--- config.mk ---
export PLATFORM = asap7
export DESIGN_NAME = sevenseg_scan
export DESIGN_NICKNAME = d
export VERILOG_FILES = /design/src/rtl/sevenseg_scan.sv
export SDC_FILE = /design/constraint.sdc
export NUM_CORES = 1
export LEC_CHECK = 0
export BUFFER_PORTS_ARGS = -buffer_cell BUFx4_ASAP7_75t_R
export CAP_MARGIN = 15
export CELL_PAD_IN_SITES_DETAIL_PLACEMENT = 2
export CELL_PAD_IN_SITES_GLOBAL_PLACEMENT = 2
export CORE_AREA = 1 1 9.1 12.5
export CORNER = TC
export CTS_BUF_LIST = BUFx2_ASAP7_75t_R
export DETAILED_ROUTE_END_ITERATION = 6
export DIE_AREA = 0 0 10.1 13.5
export PLACE_DENSITY = 0.83
export SETUP_SLACK_MARGIN = 5.0
export SLEW_MARGIN = 40
export SYNTH_ARGS = -nofsm -noshare
export SYNTH_HDL_FRONTEND = slang
export SYNTH_SLANG_ARGS = --single-unit
export TNS_END_PERCENT = 10
--- constraint.sdc ---
# times in ps, capacitances in fF
create_clock -name clk -period 322 [get_ports clk]
set_input_delay 48.3 -clock clk [delete_from_list [all_inputs] [get_ports clk]]
set_output_delay 48.3 -clock clk [all_outputs]
set_load 1 [all_outputs]
--- src/rtl/sevenseg_scan.sv ---
// Multiplexed seven-segment digit scanner with a single-entry, frame-atomic update buffer.
module sevenseg_scan #(
  parameter int unsigned NUM_DIGITS = 4,
  parameter int unsigned TICK_DIV   = 27000
) (
  input  logic                    clk,
  input  logic                    rst,
  input  logic [4*NUM_DIGITS-1:0] in_value,
  input  logic                    in_valid,
  output logic                    in_ready,
  input  logic                    blank_lz,
  output logic [3:0]              dig,
  output logic [NUM_DIGITS-1:0]   an,
  output logic                    blank,
  output logic                    frame_start
);

  localparam int unsigned DW = 4 * NUM_DIGITS;
  localparam int unsigned CW = (TICK_DIV > 1) ? $clog2(TICK_DIV) : 1;
  localparam int unsigned IW = (NUM_DIGITS > 1) ? $clog2(NUM_DIGITS) : 1;
  localparam logic [CW-1:0] CNT_LAST = CW'(TICK_DIV - 1);
  localparam logic [IW-1:0] IDX_LAST = IW'(NUM_DIGITS - 1);

  logic [CW-1:0]         cnt;
  logic [IW-1:0]         idx;
  logic [DW-1:0]         disp;
  logic [DW-1:0]         shadow;
  logic                  pending;
  logic                  tick;
  logic                  wrap;
  logic                  xfer;
  logic [NUM_DIGITS-1:0] tail_zero;
  logic                  sel_zero;

  assign tick     = (cnt == CNT_LAST);
  assign wrap     = tick && (idx == IDX_LAST);
  assign in_ready = !pending && !rst;
  assign xfer     = in_valid && in_ready;

  // Slot prescaler, digit index and frame-start pulse.
  always_ff @(posedge clk) begin
    if (rst) begin
      cnt         <= '0;
      idx         <= '0;
      frame_start <= 1'b0;
    end else begin
      cnt         <= tick ? '0 : cnt + CW'(1);
      if (tick) begin
        idx <= wrap ? '0 : idx + IW'(1);
      end
      frame_start <= wrap;
    end
  end

  // Accept into the shadow buffer; copy to the display only at a frame wrap.
  // Accept and commit are exclusive: accept needs pending=0, commit needs pending=1.
  always_ff @(posedge clk) begin
    if (rst) begin
      shadow  <= '0;
      disp    <= '0;
      pending <= 1'b0;
    end else if (xfer) begin
      shadow  <= in_value;
      pending <= 1'b1;
    end else if (wrap && pending) begin
      disp    <= shadow;
      pending <= 1'b0;
    end
  end

  // tail_zero[k] is set when every nibble from position k upward is zero.
  always_comb begin
    logic acc;
    acc       = 1'b1;
    tail_zero = '0;
    for (int k = int'(NUM_DIGITS) - 1; k >= 0; k--) begin
      acc          = acc && (disp[4*k +: 4] == 4'd0);
      tail_zero[k] = acc;
    end
  end

  // Select the active nibble and drive the one-hot, active-low anode enables.
  always_comb begin
    dig      = 4'd0;
    sel_zero = 1'b0;
    for (int k = 0; k < int'(NUM_DIGITS); k++) begin
      if (idx == IW'(k)) begin
        dig      = disp[4*k +: 4];
        sel_zero = tail_zero[k];
      end
    end
    blank = blank_lz && (idx != '0) && sel_zero;
    an    = blank ? '1 : ~(NUM_DIGITS'(1) << idx);
  end

endmodule

==> metrics.md, run 1 <==
| Metric | Value |
|---|---|
| Cell taking the most area after synthesis | DFFHQNx1 |
| # hold bufs at CTS | 0 |
| Fmax | 3130 MHz |
| Yosys synthesis warning count | 1 |
| M3 wire len | approximately 400 um |
| Syn Inst Count | 268 |
| Layout Utilization | 0.452 |
| Max_cap viols | 0 |
| Area Growth Syn to Fin | 15.6% |
| Synth area leaders | DFFHQNx1, OA211x2, AO21x1 |
| Share of cells above drive strength 1 | 0.399 |
| Comb power frac | 0.081 |
| Commonest cells post-synth | DFFHQNx1, INVx1, OA211x2, AO21x1, OR4x1 |
| Clk slew on worst S/H paths | 50 ps |
| TritonRoute pass-1 iters | 4 |
| Synth Cell Area | around 36 um2 |
| Worst hold path class | in2reg |
| Switching Fraction | 0.255 |
| PD cells | 7370 nW/um2 |
| Worst endpoint required time | 274 ps |
| Clk buf depth | 2 |
| Leak | 39.6 nW |
| Slowest cell on crit path | DFFHQNx2 |
| Register area share after synthesis | 0.416 |
| Adder-cell share of the synthesized area | 0 |
| RSZ-0062 raised after global routing | true |
| Post-synthesis sequential element count | 51 |
| M2 wire length | between 300 and 400 um |
| Drt wl/cell | 2.02 um |
| Status | completed |
| DPL Wire Length | ~570 um |
| DIE WIDTH | 10.1 um |
| Part of the power in registers | 0.642 |
| Core Area | 91.2 um2 |
| Layout Nets | 317 |
| CP max FO | 7 |
| Pin count of the biggest net entering global routing | 19 |
| H-tree depth | 2 |
| Count leader, synth | DFFHQNx1 |
| Critical Path Source Type | flip-flop |
| Final Skew | 6.94 ps |
| Final setup vio count | 0 |
| Worst IR Drop VDD | about 1900 uV |
| Final Non-Filler Cells | 382 |
| Total GRT Usage | 0.0716 |
| Post-DRT Antenna Nets | 0 |
| DIE AREA | 136 um2 |
| Switching power | between 0.00007 and 0.00008 W |
| CTS Buf Count | 5 |
| Final slew viol count | 0 |
| Worst-skew pair later-pin latency | 60 ps |
| Initial drt markers | 75 |
| Period utilization | 0.993 |
| Synth Net Count | roughly 290 |
| Total wire length | 771 um |
| First-pass GRT wire length | 1220 um |
| Final GP Congestion | 0.538 |
| Combinational family with the most area after synthesis | compound AO/OA/AOI/OAI gates |
| Routed via count | 2512 |
| M4 wire length | ~37 um |
| CP endpoint kind | primary output |
| WP data arrival | roughly 270 ps |
| Period minus WS final | 320 ps |
| Clock network fraction of design power | 0.277 |
| Vias in the first global route | 2497 |
| Post-synthesis compound-gate area fraction | 0.261 |
| Mean Syn Cell Area | between 0.1 and 0.15 um2 |
| GRT overflow | 0 |
| Top-level I/O count | 31 |
| Simple-gate share of the synthesized area | 0.214 |
| Top_reg_cell synth | DFFHQNx1 |
| Cell mode on critical path | OA21x2 |
| Worst slack, placed | ~38 ps |
| Root Driver | BUFx2 |
| Starting density of the core | 0.391 |
| Yosys cell types | 29 |
| XOR/XNOR share of the synthesized area | 0.0135 |
| Port Buf Inserts | 30 |
| Top-area cell type share of the netlist area | 0.416 |
| Critical path, cell by cell | BUFx6f, NOR2x2, OA21x2, OA21x2, OR3x1, BUFx4f |
| Placed Cells | 367 |
| Ys async rst share | 0 |
| Critical path class | reg2out |
| Slew headroom | 0.646 |
| Worst Tran Pin Value | about 110 ps |
| TritonCTS clock tree | built |
| Number of diodes | 0 |
| Remaining DRCs | 0 |
| Total internal power | ~0.00023 W |
| Fin. Hold Viols | 0 |
| Vias per cell | 6.58 |
| Die Height | 13.5 um |
| Num rows | 42 |
| Final Worst Setup Slack | between 2 and 2.5 ps |
| Crit-path max cell delay | 82 ps |
| Sink Count | 51 |
[worst max-delay path, delay by kind of cell (launching register included)]
family | cells | cell delay, ps
AO/OA/AOI/OAI | 2 | 44
buffers and inverters | 2 | 46
flip-flops | 1 | 82
AND/OR/NAND/NOR | 2 | 40
[area by class of cell]
cell class	count	area, um2
fill	585	50.0
multi-input combinational	162	17.5
sequential	51	14.9
timing repair buffer	43	4.32
tap	84	2.45
inverter	34	1.50
clock buffer	6	0.437
clock inverter	2	0.160
[what timing repair did]
item,in CTS,in global routing
gates cloned,0,1
pin swaps,1,0
setup buffers,5,1
resized for setup,7,0
endpoints found under the setup margin,6,5
[power groups by stage]
stage                      Clock, W  Sequential, W  Combinational (W)
after floorplan                   0       0.000203          0.0000175
after global placement            0       0.000204          0.0000244
after detailed placement          0       0.000204          0.0000248
after CTS                 0.0000851       0.000195          0.0000248
after global routing      0.0000908       0.000196          0.0000261
final                     0.0000843       0.000195          0.0000246
[routing by layer]
| layer | vias to the layer above | share of wire | global-route usage |
|---|---|---|---|
| M1 | 1013 | - | - |
| M2 | 1390 | 0.39 | 0.149 |
| M3 | 91 | 0.53 | 0.153 |
| M4 | 18 | 0.048 | 0.0197 |
| M5 | 0 | 0.027 | 0.0243 |
| M6 | 0 | 0 | 0 |
| M7 | - | 0 | 0 |
[layout by cell type (no fill, tap or decap), drive strengths merged]
cell,n
OR5,5
DFFHQN,51
AO31,1
INV,36
OR2,3
NOR3,2
AOI211,9
NOR2,5
OR4,15
AND2,6
AND3,12
OAI21,6
NAND2,13
AND4,2
OR3,10
XOR2,2
BUF,49
AO21,24
OA21,12
OA211,30
XNOR2,1
AND5,4
[cells by family after synthesis]
| group | after synthesis |
|---|---|
| compound gates | 82 |
| buf+inv | 55 |
| simple gates | 77 |
| flops | 51 |
| xor+xnor | 3 |
[metrics by stage]
step,instance area (um2),hold WS [ps],total power (W),TNS (ps)
global route,41.3,1.92,0.000313,-22.3
finish,41.3,6.50,0.000304,0
detailed placement,39.9,58.3,0.000229,0
floorplan,35.7,56.3,0.000220,0
global placement,39.9,58.3,0.000228,0
CTS,41.1,6.25,0.000305,0
[state kept, by name, summed over array words and instances, names as in the netlist]
signal / count
cnt: 15
disp: 16
frame_start: 1
idx: 2
pending: 1
shadow: 16
[final timing paths]
path / from / to / slack (ps) / cells past startpoint
max: idx[0] / an[1] / 2 / 6
min: rst / disp[11] / 7 / 2
max reg2reg: idx[0] / disp[7] / 18 / 5
min reg2reg: shadow[7] / disp[7] / 53 / 1
(Power assumes the default switching activity.)
==> inputs of run 2 (changes only) <==
BUFFER_PORTS_ARGS = -buffer_cell BUFx2_ASAP7_75t_R   (was -buffer_cell BUFx4_ASAP7_75t_R)
CORE_AREA = 1 1 9.6 13.1   (was 1 1 9.1 12.5)
DIE_AREA = 0 0 10.6 14.1   (was 0 0 10.1 13.5)
PLACE_DENSITY = 0.79   (was 0.83)
RECOVER_POWER = 50   (was unset)
clock period = 290 ps   (was 322 ps; I/O delays follow)
==> run 2 against run 1 <==
The run now ends with negative setup slack unresolved. Critical endpoint unchanged. Count of clock-buffer cells in the layout unchanged. Routed wire length down 0.26%. Via count up 0.92%. Combinational power up 21%. Register-to-register slack worse by 5 ps. Cell area up 3.6%. Clock power up 8.7%. Clock skew up 1.1 ps. Sequential share of layout area down 1.3 points. Worst setup slack worse by 25 ps. Global-route usage down 0.36 points.
==> metrics.md, run 2 (synthesis gave the netlist of run 1 again) <==
| Metric | Value |
|---|---|
| Vias per cell | 6.15 (-6.4%) |
| Vias in the first global route | 2760 (+11%) |
| Port Buf Inserts | 30 (unchanged) |
| Final Non-Filler Cells | 412 (+7.9%) |
| Root Driver | BUFx2 |
| Drt wl/cell | 1.87 um (-7.5%) |
| Layout Utilization | 0.422 (-0.0303) |
| DPL Wire Length | 580 um (+2.3%) |
| Total wire length | 769 um (-0.26%) |
| GRT overflow | 0 (unchanged) |
| CTS Buf Count | 5 (unchanged) |
| Final Worst Setup Slack | -23.1 ps (-25.3 ps) |
| Total GRT Usage | 0.0680 (-0.00356) |
| Area Growth Syn to Fin | 19.8% |
| Placed Cells | 384 (+4.6%) |
| Top flop regs | disp x16, shadow x16, cnt x15 |
| DIE WIDTH | 10.6 um (+5.0%) |
| Slew headroom | 0.633 (-0.0121) |
| Critical Path Source Type | flip-flop |
| Layout Nets | 343 (+8.2%) |
| Final setup vio count | 7 (+7) |
| Routed via count | 2535 (+0.92%) |
| CP endpoint kind | primary output |
| Share of cells above drive strength 1 | 0.448 (+0.0482) |
| Post-DRT Antenna Nets | 0 (unchanged) |
| Cell mode on critical path | BUFx3 |
| DIE AREA | 149 um2 (+9.6%) |
| Critical path class | reg2out |
| Leak | 41.3 nW (+4.1%) |
| Critical path, cell by cell | BUFx3, INVx2, AND5x1, OA21x2, OR3x1, BUFx3 |
| Worst Tran Pin Value | 117 ps (+3.86 ps) |
| Pin count of the biggest net entering global routing | 19 (unchanged) |
| Worst hold path class | in2reg |
| Finished Cell Area | 42.8 um2 (+3.6%) |
| Clk slew on worst S/H paths | 49 ps (about the same) |
| Max_cap viols | 0 (unchanged) |
| Worst endpoint required time | 247 ps (-27 ps) |
| CP max FO | 4 (-3) |
| First-pass GRT wire length | 1280 um (+4.5%) |
| Crit path buffers/inverters | 3 (+1) |
| TritonRoute pass-1 iters | 4 (unchanged) |
| TritonCTS clock tree | built |
| Sink Count | 51 (unchanged) |
| RSZ-0062 raised after global routing | true |
| Final GP Congestion | 0.562 (+4.5%) |
| Core Area | 101 um2 (+11%) |
| Fmax | 3190 MHz |
| Clk buf depth | 2 (unchanged) |
| Die Height | 14.1 um (+4.4%) |
| H-tree depth | 2 (unchanged) |
| Period utilization | 1.08 |
| Period minus WS final | 313 ps |
| Number of diodes | 0 (unchanged) |
| Top-level I/O count | 31 (unchanged) |
| Commonest non-fill, non-tap cell in the layout | DFFHQNx1 |
| Critical path's top delay family | flip-flops |
| Num rows | 44 (+4.8%) |
| Crit-path max cell delay | 71 ps (-12 ps) |
| Starting density of the core | 0.352 (-0.0391) |
| Worst-skew pair later-pin latency | 61 ps (about the same) |
| PD cells | 7900 nW/um2 (+7.2%) |
| Failing checks | negative setup slack |
| Placed Instance Area | 40.2 um2 (+0.95%) |
| Worst slack, placed | 16.2 ps (-21.8 ps) |
| Remaining DRCs | 0 (unchanged) |
| Final Skew | 8.05 ps (+1.11 ps) |
| Most frequent cells in the layout | DFFHQNx1, BUFx2, INVx1 |
| Worst IR Drop VDD | 1850 uV (-1.1%) |
| Initial drt markers | 93 (+24%) |
| Final slew viol count | 0 (unchanged) |
| Fin. Hold Viols | 0 (unchanged) |
| WP data arrival | 270 ps (-2 ps) |
| Hold Slack | 11.0 ps (+4.47 ps) |
| Slowest cell on crit path | DFFHQNx1 |
| Status | finished with violations |
==> run 2: cell type report <==
type	count	area (um2)
Clock buffer	6	0.437
Clock inverter	2	0.146
Fill cell	641	58.6
Inverter	34	1.50
Multi-Input combinational cell	162	17.5
Sequential cell	51	14.9
Tap cell	88	2.57
Timing Repair Buffer	69	5.72
==> run 2: layer usage <==
metal	routed length (um)	vias to the layer above	share of wire	global-route usage
M1	-	1065	-	-
M2	296	1370	0.38	0.133
M3	406	78	0.53	0.150
M4	38	22	0.049	0.0200
M5	26	0	0.034	0.0249
M6	0	0	0	0
M7	0	-	0	0
==> run 2: where the power goes <==
part	internal (W)	switching, W
Clock	0.0000239	0.0000677
Sequential	0.000213	0.00000385
Combinational	0.0000159	0.0000139
Total	0.000252	0.0000854
==> run 2: path summary, 6_finish.rpt <==
check | cells after the start | from | slack (ps) | to
worst max-delay path | 6 | idx[0] | -23 | an[1]
worst min-delay path | 3 | in_value[2] | 11 | shadow[2]
worst max register to register | 6 | idx[1] | 13 | disp[0]
worst min register to register | 1 | shadow[6] | 50 | disp[6]
==> run 2: what timing repair did <==
action	in CTS	in global routing
resized for setup	10	5
setup endpoints to repair	7	14
hold buffers	16	0
pin swaps	2	5
endpoints found under the hold margin	16	0
setup buffers	4	0
==> run 2: worst register-to-register path, delay by kind of cell (launching register included) <==
family	cells	stage delay (ps)
compound gates	2	47
buf+inv	2	46
flops	1	63
simple gates	2	106
==> run 2: through the flow <==
step	total power [W]	TNS (ps)
floorplan	0.000245	0
global placement	0.000252	0
detailed placement	0.000253	0
CTS	0.000340	-109
global route	0.000349	-209
finish	0.000338	-114
